File: src/rtl/machine_sched_pkg.sv
// Shared sizing constants and types for the context scheduler.
// Widths follow the shared Machine_cpu step function.
package machine_sched_pkg;
  localparam int NCTX = 4;
  localparam int IW   = 12;
  localparam int SW   = 8;
  localparam int OW   = 25;
  localparam int CTXW = $clog2(NCTX);

  typedef logic [CTXW-1:0] ctx_t;
  typedef logic [SW-1:0]   state_t;
endpackage

File: src/rtl/machine_ctx_sched_rr_arb.sv
// Combinational round-robin picker.
// Searches elig starting at ptr, wrapping modulo NCTX.
module rr_arb
  import machine_sched_pkg::*;
(
  input  logic [NCTX-1:0] elig,
  input  ctx_t            ptr,
  output logic [NCTX-1:0] grant_onehot,
  output ctx_t            grant_idx,
  output logic            any
);

  logic [NCTX-1:0] rot;
  ctx_t            off_idx;

  // rot[i] is the eligibility of the context i places after ptr
  for (genvar gi = 0; gi < NCTX; gi++) begin : g_rot
    ctx_t idx;
    assign idx     = ptr + ctx_t'(gi);
    assign rot[gi] = elig[idx];
  end

  always_comb begin
    off_idx = '0;
    for (int i = NCTX - 1; i >= 0; i--) begin
      if (rot[i]) off_idx = ctx_t'(i);
    end
    grant_idx    = ptr + off_idx;
    any          = |elig;
    grant_onehot = '0;
    if (any) grant_onehot[grant_idx] = 1'b1;
  end

endmodule

File: src/rtl/machine_ctx_sched.sv
// Time-shares one combinational CPU step function between NCTX contexts,
// keeping a private machine state per context and one registered result slot.
module machine_ctx_sched
  import machine_sched_pkg::*;
(
  input  logic                 system1000,
  input  logic                 system1000_rst,
  input  logic [NCTX-1:0]      req_valid,
  input  logic [NCTX*IW-1:0]   req_data,
  output logic [NCTX-1:0]      req_ready,
  input  logic [NCTX-1:0]      ctx_clr,
  output logic [SW-1:0]        cpu_s,
  output logic [IW-1:0]        cpu_i,
  input  logic [SW+OW-1:0]     cpu_result,
  output logic                 res_valid,
  input  logic                 res_ready,
  output logic [OW-1:0]        res_data,
  output logic [CTXW-1:0]      res_ctx
);

  state_t          st_reg [NCTX];
  ctx_t            ptr_reg;
  logic            free;
  logic [NCTX-1:0] elig;
  logic [NCTX-1:0] grant_onehot;
  ctx_t            grant_idx;
  logic            grant_any;
  state_t          next_state;
  logic [OW-1:0]   next_out;

  assign free = !res_valid || res_ready;
  // A clearing context is masked so a clear can never race a write-back.
  assign elig = req_valid & ~ctx_clr & {NCTX{free && !system1000_rst}};

  rr_arb u_arb (
    .elig         (elig),
    .ptr          (ptr_reg),
    .grant_onehot (grant_onehot),
    .grant_idx    (grant_idx),
    .any          (grant_any)
  );

  assign req_ready  = grant_onehot;
  assign next_state = cpu_result[SW+OW-1:OW];
  assign next_out   = cpu_result[OW-1:0];

  always_comb begin
    cpu_s = st_reg[ptr_reg];
    cpu_i = '0;
    if (grant_any) begin
      cpu_s = st_reg[grant_idx];
      cpu_i = req_data[grant_idx*IW +: IW];
    end
  end

  for (genvar gi = 0; gi < NCTX; gi++) begin : g_state
    always_ff @(posedge system1000) begin
      if (system1000_rst || ctx_clr[gi]) begin
        st_reg[gi] <= '0;
      end else if (grant_onehot[gi]) begin
        st_reg[gi] <= next_state;
      end
    end
  end

  always_ff @(posedge system1000) begin
    if (system1000_rst) begin
      ptr_reg   <= '0;
      res_valid <= 1'b0;
      res_data  <= '0;
      res_ctx   <= '0;
    end else if (grant_any) begin
      ptr_reg   <= grant_idx + ctx_t'(1);
      res_valid <= 1'b1;
      res_data  <= next_out;
      res_ctx   <= grant_idx;
    end else if (res_ready) begin
      res_valid <= 1'b0;
    end
  end

endmodule

File: config.mk
export PLATFORM = asap7
export DESIGN_NAME = machine_ctx_sched
export DESIGN_NICKNAME = d
export VERILOG_FILES = /design/src/rtl/machine_sched_pkg.sv /design/src/rtl/machine_ctx_sched_rr_arb.sv /design/src/rtl/machine_ctx_sched.sv
export SDC_FILE = /design/constraint.sdc
export NUM_CORES = 1
export LEC_CHECK = 0
export BUFFER_PORTS_ARGS = -buffer_cell BUFx2_ASAP7_75t_R
export CORE_MARGIN = 1
export CORE_UTILIZATION = 52
export CORNER = BC
export CTS_BUF_LIST = BUFx8_ASAP7_75t_R BUFx16f_ASAP7_75t_R
export DETAILED_ROUTE_END_ITERATION = 8
export PLACE_DENSITY_LB_ADDON = 0.1
export SETUP_SLACK_MARGIN = 10.0
export SYNTH_ARGS = -nofsm -noshare
export SYNTH_HDL_FRONTEND = slang
export SYNTH_SLANG_ARGS = --single-unit
File: constraint.sdc
# times in ps, capacitances in fF
create_clock -name system1000 -period 410 [get_ports system1000]
set_clock_uncertainty 15 [all_clocks]
set_input_delay 82 -clock system1000 [delete_from_list [all_inputs] [get_ports system1000]]
set_output_delay 82 -clock system1000 [all_outputs]
set_load 3 [all_outputs]
==> impl_results.md, run 1 <==
- Largest stage delay, worst path: between 30 and 40 ps
- GRT Overall Usage: 0.109
- Core Area: approximately 100 sq um
- Area leader, netlist: DFFHQNx1
- Unrepaired setup endpoints after global routing: true
- Area post-placement: 65.2 sq um
- Min-delay src: res_ctx[1]$_SDFFE_PP0P_
- H-Tree Depth: 3
- Mapped Area: around 53 sq um
- Final wirelength: approximately 1300 microns
- Worst-path clk slew: approximately 12 ps
- Arrival @ worst endpoint: between 200 and 300 ps
- Setup TNS: 0 ps
- Crit Path Class: in -> out
- Top FF cell, synth: DFFHQNx1
- Sequential fraction of the synthesis area: 0.350
- Hold path cells: 1
- Largest net degree at the start of global routing: 39
- Max FO, Critical Path: 6
- Status: completed
- Clock group share of total power: 0.302
- Mean Syn Cell Area: 0.123 sq um
- P_leak: approximately 44 nW
- CP startpoint kind: input pin
- Reported max-cap violation count: 0
- Die H: approximately 12 microns
- Rel. slew slack: 0.652
- Hold Vio Cnt, Final: 0
- Synth Warn #: 1
- Setup Buffers After CTS: 0
- Setup-failing EPs final: 0
- N_diodes: 0
- Switching pwr: about 250 uW
- Max clock buf depth: 2
- Gate power share: 0.351
- M2 Wirelength: ~440 microns
- Via density: around 6.9
- Share of layout cells above drive strength 1: 0.529
- CP required: approximately 310 ps
- Worst path slowest cell: OR4x2
- Routability cong.: about 0.53
- Hold Path Class: reg -> reg
- CP Buf/Inv Count: 3
- CTS tree: done
- Global-route wire length before repair: about 2100 microns
- Synth area leaders: DFFHQNx1 35%, OA211x2 9.4%, AO22x1 7.4%
- M4 WL: around 150 microns
- Avg WL per Cell: between 1.5 and 2 microns
- Antenna Nets Post-Route: 0
- Async set or reset register ratio after synthesis: 0
- Total gr overflow: 0
- DRC: 0
- Slew Viols, Final: 0
- Cell family with most CP delay: compound AO/OA/AOI/OAI gates
- Period minus WS final: 397 ps
- Die W: 12.1 microns
- Worst-Skew Late Latency: roughly 40 ps
- Worst R2R End: st_reg[0][7]$_SDFFCE_PN0P_
- Iter 0 DRT Violations: 115
- Slew @ Worst Pin: about 110 ps
- Post-synth cell types: 31
- Post-DP HPWL: a little under 1000 microns
- Launch point of the worst reg-to-reg path: res_valid$_SDFFE_PP0P_
- Row Count: 37
- Final Total Pwr: 794 uW
- 1st-pass router iterations: 5
- Initial Util: 0.529
- I/O pins: 144
- Fmax: approximately 2500 MHz
- Die area: ~150 sq um
- Worst Reg-to-Reg Cells: 9
- Synthesized instance count: between 400 and 500
- Worst R2R Setup Slack: 143 ps
- Finished Cell Area: ~68 sq um
- Max FFs per register: 32
- Switching share of power: 0.315
- CP Capture Type: primary output
- Internal: roughly 540 uW
- Hold endpoint: res_ctx[1]$_SDFFE_PP0P_
- Port Buffer Count: about 140
- CTS root buf: BUFx8
- Vias in the first global route: 4576
- M3 wire len: roughly 620 microns
- Net Count, Synth: approximately 530
- Period utilisation layout: 0.968
- #FFs+latches synth: 64
- Cts bufs inserted: 9
- PwrDens: roughly 12000 nW/um^2
- VDD IR max: 4990 uV
- Reg power frac: 0.347
- Synth-to-Final Area Change: 27.3%
- Vias: approximately 4600
- CTS Sinks: 64
- Post-synth top area share: 0.350
- Layout Nets: 671
- CP Cell Sequence: BUFx3 -> NOR2x2 -> OR4x2 -> BUFx6f -> OA21x2 -> OA222x2 -> AND2x4 -> AO22x1 -> AO222x2 -> BUFx2
## synth_stat cells (7+ instances only)
master / instances
INVx1: 69
DFFHQNx1: 64
AO21x1: 44
OA211x2: 43
AND2x2: 30
AO22x1: 30
OR2x2: 29
BUFx2: 20
NOR2x1: 17
NAND2x1: 15
AND3x1: 9
AO32x1: 9
OA21x2: 9
AO221x1: 8
AO22x2: 7
## metal layers
metal | global-route usage | up-vias | share of wire
M1 | - | 1827 | -
M2 | 0.232 | 2298 | 0.34
M3 | 0.214 | 336 | 0.47
M4 | 0.0427 | 98 | 0.12
M5 | 0.0453 | 0 | 0.069
M6 | 0 | 0 | 0
M7 | 0 | - | 0
## through the flow
step                 util  worst slack (ps)  hold WS (ps)  instances
floorplan               -              42.5          24.0        435
global placement    0.646              9.93          25.8        642
detailed placement  0.646              6.51          26.2        642
CTS                 0.671              9.94          27.1        658
global route        0.674              7.87          29.1        658
finish              0.674              13.0          27.0        658
## layout by cell type (no fill, tap or decap), types with 2 or more instances in the layout
| cell | Yosys | final |
|---|---|---|
| OR2x2 | 29 | 29 |
| NOR3x1 | 3 | 3 |
| AOI211x1 | 2 | 2 |
| AO221x1 | 8 | 8 |
| AO222x2 | 5 | 5 |
| AND2x2 | 30 | 30 |
| INVx3 | 0 | 2 |
| AND3x1 | 9 | 9 |
| BUFx3 | 2 | 16 |
| OAI22x1 | 2 | 2 |
| NOR2x1 | 17 | 17 |
| DFFHQNx1 | 64 | 62 |
| OR4x1 | 3 | 3 |
| NAND2x1 | 15 | 15 |
| DFFHQNx2 | 0 | 2 |
| INVx1 | 69 | 69 |
| AO22x2 | 7 | 8 |
| OA211x2 | 43 | 43 |
| BUFx2 | 20 | 140 |
| AO32x1 | 9 | 9 |
| AO21x1 | 44 | 44 |
| BUFx8 | 0 | 10 |
| INVx5 | 0 | 3 |
| BUFx6f | 5 | 4 |
| OA21x2 | 9 | 9 |
| OR4x2 | 2 | 2 |
| AO22x1 | 30 | 29 |
## how the worst max path moves through the flow
stage	depth (start not counted)	start	to
floorplan	8	res_ready	cpu_i[3]
global placement	11	res_ready	cpu_i[10]
detailed placement	11	res_ready	cpu_i[11]
CTS	10	res_ready	cpu_i[0]
global route	10	res_valid$_SDFFE_PP0P_	cpu_i[5]
finish	10	res_ready	cpu_i[0]
## power groups by stage
stage	logic (mW)	registers, mW	clock network [mW]
after floorplan	0.217	0.279	0
after global placement	0.272	0.282	0
after detailed placement	0.275	0.283	0
after CTS	0.277	0.276	0.241
after global routing	0.291	0.277	0.247
final	0.279	0.276	0.240
## cell families after synthesis
logic type,share of synthesized area
buffers and inverters,0.102
flip-flops,0.350
AND/OR/NAND/NOR,0.190
AO/OA/AOI/OAI,0.359
## what timing repair did
item                       CTS  global route
pin swaps                    0             3
gates resized for setup      2             9
hold buffers                 0             0
setup endpoints to repair    7            20
## cell type report
cell class	count	area (sq um)
clock inverters	5	0.437
flip-flops and latches	64	18.7
repair buffers	160	12.2
inverters	70	3.09
fillers	590	32.9
clock buffers	11	2.07
well taps	74	2.16
multi-input cells	274	29.3
Note: power is estimated with default switching activity, not from simulation.
==> inputs of run 2 (changes only) <==
CTS_BUF_LIST = BUFx4_ASAP7_75t_R   (was BUFx8_ASAP7_75t_R BUFx16f_ASAP7_75t_R)
MAX_ROUTING_LAYER = M5   (was not set)
==> impl_results.md, run 2 (synthesized netlist as in run 1, its figures left out) <==
- PwrDens: 10800 nW/um^2 (-7.5%)
- Die H: 12.1 microns (unchanged)
- Largest net degree at the start of global routing: 39 (unchanged)
- CTS root buf: BUFx4
- H-Tree Depth: 3 (unchanged)
- Total gr overflow: 0 (unchanged)
- Setup-failing EPs final: 0 (unchanged)
- Hold Path Class: reg -> reg
- Non-Filler Instances: 666 (+1.2%)
- Die W: 12.1 microns (unchanged)
- Period utilisation layout: 0.981 (+0.0132)
- Hold Vio Cnt, Final: 0 (unchanged)
- Iter 0 DRT Violations: 82 (-29%)
- Arrival @ worst endpoint: 305 ps (+5 ps)
- Slew Viols, Final: 0 (unchanged)
- Avg WL per Cell: 1.99 microns (-0.30%)
- Cts bufs inserted: 9 (unchanged)
- Period minus WS final: 402 ps (+5.43 ps)
- Share of layout cells above drive strength 1: 0.547 (+0.0182)
- Crit Path Class: reg -> out
- I/O pins: 144 (unchanged)
- Cts hold-fix bufs: 0 (unchanged)
- Vias in the first global route: 4543 (-0.72%)
- CP required: 313 ps (about the same)
- Antenna Nets Post-Route: 0 (unchanged)
- Routability cong.: 0.588 (+10%)
- GRT Overall Usage: 0.140 (+0.0312)
- DRC: 0 (unchanged)
- Slew @ Worst Pin: 116 ps (+4.44 ps)
- Die area: 147 sq um (unchanged)
- Worst-Skew Late Latency: 47 ps (+7 ps)
- Final wirelength: 1330 microns (+0.91%)
- Vias: 4667 (+2.4%)
- CTS tree: done
- Max clock buf depth: 2 (unchanged)
- Core Area: 101 sq um (unchanged)
- CP Capture Type: primary output
- Commonest non-fill, non-tap cell in the layout: BUFx2
- P_leak: 45.6 nW (+4.1%)
- Setup TNS: 0 ps (unchanged)
- Placed cell count: 642 (unchanged)
- Final Util: 0.686 (+0.0124)
- Max FO, Critical Path: 6 (unchanged)
- VDD IR max: 4320 uV (-13%)
- CTS Sinks: 64 (unchanged)
- CP startpoint kind: flip-flop
- Max FFs per register: 32 (unchanged)
- 1st-pass router iterations: 4 (-1)
- Row Count: 37 (unchanged)
- Worst-path clk slew: 18 ps (+6 ps)
- Initial Util: 0.529 (unchanged)
- Status: completed
- Global-route wire length before repair: 2070 microns (-1.3%)
- Synth-to-Final Area Change: 29.6%
- N_diodes: 0 (unchanged)
- Fmax: 2490 MHz (-1.3%)
- Port Buffer Count: 143 (unchanged)
- Post-DP HPWL: 977 microns (-1.5%)
- Most frequent cells in the layout: 132 x BUFx2, 68 x INVx1, 62 x DFFHQNx1, 44 x AO21x1, 43 x OA211x2
- Layout Nets: 679 (+1.2%)
- Reported max-cap violation count: 0 (unchanged)
- Rel. slew slack: 0.638 (-0.0139)
- Unrepaired setup endpoints after global routing: true
- Via density: 7.01 (+1.1%)
- Final Total Pwr: 748 uW (-5.8%)
-- run 2: layout make-up --
class / count / area, sq um
clock buffers: 9 / 0.919
clock inverters: 7 / 0.685
fillers: 595 / 31.7
inverters: 70 / 3.13
multi-input cells: 274 / 30.0
flip-flops and latches: 64 / 18.7
well taps: 74 / 2.16
repair buffers: 168 / 13.6
-- run 2: path summary, 6_finish.rpt --
check                           from                         end  slack (ps)  cells past startpoint
max           res_valid$_SDFFE_PP0P_                    cpu_i[7]           8                     11
min          res_ctx[1]$_SDFFE_PP0P_     res_ctx[1]$_SDFFE_PP0P_          26                      1
max reg2reg   res_valid$_SDFFE_PP0P_  st_reg[0][7]$_SDFFCE_PN0P_         144                      9
min reg2reg  res_ctx[1]$_SDFFE_PP0P_     res_ctx[1]$_SDFFE_PP0P_          26                      1
-- run 2: worst max-delay path, stage by stage, from the launching register on --
cell and delay (ps):
DFFHQNx2 50, BUFx6f 17, OA21x2 18, AND3x1 15, BUFx3 14, NOR2x1 9, OA222x2 38, BUFx3 19
NOR2x2 10, AO22x2 21, AO222x2 30, BUFx6f 14
-- run 2: stage by stage --
step | setup slack [ps] | instance area, sq um | hold slack (ps)
4_1_cts | 9.52 | 67.1 | 25.9
2_1_floorplan | 42.5 | 53.4 | 24.0
3_3_place_gp | 9.80 | 65.2 | 25.8
3_5_place_dp | 5.32 | 65.2 | 25.0
6_report | 7.60 | 69.2 | 26.0
5_1_grt | 1.71 | 69.2 | 28.5
-- run 2: where the power goes --
group | internal (mW) | switching [mW] | leakage (nW)
Combinational | 0.159 | 0.146 | 33.9
Clock | 0.0653 | 0.103 | 1.22
Sequential | 0.262 | 0.0123 | 10.5
Total | 0.487 | 0.261 | 45.6
-- run 2: routing by layer --
| layer | wire [microns] | track usage | share of wire | vias to the layer above |
|---|---|---|---|---|
| M7 | 0 | - | 0 | - |
| M3 | 636 | 0.216 | 0.48 | 346 |
| M6 | 0 | - | 0 | 0 |
| M1 | - | - | - | 1843 |
| M4 | 129 | 0.0301 | 0.097 | 100 |
| M5 | 78 | 0.0450 | 0.059 | 0 |
| M2 | 480 | 0.234 | 0.36 | 2378 |
-- run 2: repair_timing --
action                                  CTS  global route
gates cloned                              0             2
setup buffers                             2             4
gates resized for setup                   5            43
endpoints found under the setup margin   15            20
pin swaps                                 2            12
==> inputs of run 3 (changes only) <==
CORE_UTILIZATION = 53   (was 52)
==> impl_results.md, run 3 (synthesized netlist as in run 1, its figures left out) <==
- Status: completed
- DRC: 0 (unchanged)
- Post-DP HPWL: 977 microns (about the same)
- Slew @ Worst Pin: 108 ps (-7.98 ps)
- Slew Viols, Final: 0 (unchanged)
- Layout Nets: 673 (-0.88%)
- Internal: 490 uW (+0.58%)
- Commonest non-fill, non-tap cell in the layout: BUFx2
- VDD IR max: 4310 uV (-0.18%)
- Crit Path Class: reg -> out
- Final wirelength: 1320 microns (-0.45%)
- CTS root buf: BUFx4
- CP Cell Sequence: BUFx3 -> OA21x2 -> AND3x1 -> AO32x1 -> AOI221x1 -> BUFx10 -> OR2x2 -> OA211x2 -> AO221x1 -> BUFx3
- CTS Sinks: 64 (unchanged)
- Largest stage delay, worst path: 49 ps (about the same)
- CTS tree: done
- Synth-to-Final Area Change: 29.3%
- Grt M3 use: 0.219 (+0.00347)
- I/O pins: 144 (unchanged)
- Worst R2R Setup Slack: 129 ps (-15 ps)
- Via density: 6.95 (-0.84%)
- Period utilisation layout: 0.982 (about the same)
- P_leak: 45.9 nW (+0.64%)
- Unrepaired setup endpoints after global routing: true
- Worst path slowest cell: DFFHQNx1
- Area post-placement: 65.0 sq um (-0.31%)
- Die W: 12.0 microns (-0.79%)
- Arrival @ worst endpoint: 306 ps (about the same)
- Worst-path clk slew: 18 ps (about the same)
- Max clock buf depth: 2 (unchanged)
- Total gr overflow: 0 (unchanged)
- Switching pwr: 256 uW (-1.7%)
- Max FFs per register: 32 (unchanged)
- Worst-Skew Late Latency: 47 ps (about the same)
- Global-route wire length before repair: 2080 microns (+0.48%)
- Rel. slew slack: 0.663 (+0.0249)
- Hold Vio Cnt, Final: 0 (unchanged)
- Period minus WS final: 403 ps (+0.234 ps)
- Die H: 12.0 microns (-0.79%)
- CP required: 313 ps (about the same)
- Row Count: 36 (-2.7%)
- Finished Cell Area: 69.0 sq um (-0.25%)
- CP Buf/Inv Count: 3 (-1)
- Die area: 145 sq um (-1.6%)
- 1st-pass router iterations: 4 (unchanged)
- H-Tree Depth: 3 (unchanged)
- Share of layout cells above drive strength 1: 0.536 (-0.0115)
- Gate power share: 0.418 (+0.010)
- Vias: 4572 (-2.0%)
- Hold Path Class: reg -> reg
- GRT Overall Usage: 0.142 (+0.00234)
- Initial Util: 0.550 (+0.0206)
- Largest net degree at the start of global routing: 39 (unchanged)
- Avg WL per Cell: 2.00 microns (+0.76%)
- Switching share of power: 0.344 (-0.00525)
- CP Capture Type: primary output
- Routing usage on M2: 0.234 (+0.000247)
- Final Util: 0.711 (+0.0249)
- Cts bufs inserted: 9 (unchanged)
- Reported max-cap violation count: 0 (unchanged)
- PwrDens: 10800 nW/um^2 (about the same)
- Max FO, Critical Path: 29 (+23)
- Most Crowded Layer GR: M2
- Vias in the first global route: 4457 (-1.9%)
- Fmax: 2480 MHz (about the same)
- Iter 0 DRT Violations: 64 (-22%)
- Setup-failing EPs final: 0 (unchanged)
- GR M4 Demand/Resource: 0.0304 (+0.000311)
- Launch point of the worst reg-to-reg path: res_valid$_SDFFE_PP0P_
- Core Area: 97.1 sq um (-3.7%)
- Antenna Nets Post-Route: 0 (unchanged)
- Clock group share of total power: 0.214 (-0.011)
- Crit-path most repeated cell: BUFx3
- CP startpoint kind: flip-flop
- N_diodes: 0 (unchanged)
- Reg power frac: 0.368 (about the same)
- Cell family with most CP delay: compound AO/OA/AOI/OAI gates
- Routability cong.: 0.593 (+0.97%)
- Final setup margin: 7.37 ps (-0.234 ps)
- Port Buffer Count: 143 (unchanged)
- Most frequent cells in the layout: 125 x BUFx2, 69 x INVx1, 63 x DFFHQNx1, 44 x AO21x1, 43 x OA211x2
- Min-delay src: res_ctx[1]$_SDFFE_PP0P_
- Post-Place Worst Slack: 7.15 ps (+1.83 ps)
- Crit path launch: res_valid$_SDFFE_PP0P_
## run 3: what timing repair did
item                                    4_1_cts  5_1_grt
gates resized for setup                       5       54
hold buffers                                  0        0
cloned                                        1        0
pin swaps                                     2        6
setup buffers                                 2        2
endpoints found under the setup margin       20       20
## run 3: per-stage QoR
step	std cells	power (mW)	setup TNS, ps	hold WS [ps]
CTS	656	0.716	0	25.9
global placement	637	0.555	0	25.7
global route	658	0.766	-3.29	28.2
finish	658	0.746	0	25.5
detailed placement	637	0.557	0	25.4
floorplan	435	0.496	0	24.0
## run 3: area by class of cell
type | count | area [sq um]
Timing Repair Buffer | 162 | 13.3
Sequential cell | 64 | 18.7
Multi-Input combinational cell | 274 | 30.3
Fill cell | 567 | 28.1
Tap cell | 72 | 2.10
Inverter | 70 | 3.13
Clock buffer | 9 | 0.919
Clock inverter | 7 | 0.583
## run 3: power by group through the flow
stage	Combinational (mW)	Sequential, mW	Clock (mW)
after floorplan	0.217	0.279	0
after global placement	0.272	0.283	0
after detailed placement	0.275	0.283	0
after CTS	0.280	0.274	0.161
after global routing	0.323	0.275	0.167
final	0.312	0.275	0.160
## run 3: layer usage
metal	wire length, microns	up-vias
M4	131	86
M1	-	1831
M3	626	323
M2	479	2332
M6	0	0
M7	0	-
M5	82	0
## run 3: final timing paths
| check | end | depth (start not counted) |
|---|---|---|
| hold / removal | res_ctx[1]$_SDFFE_PP0P_ | 1 |
| hold reg to reg | res_ctx[1]$_SDFFE_PP0P_ | 1 |
| setup / recovery | cpu_s[7] | 10 |
| setup reg to reg | st_reg[0][5]$_SDFFCE_PN0P_ | 10 |
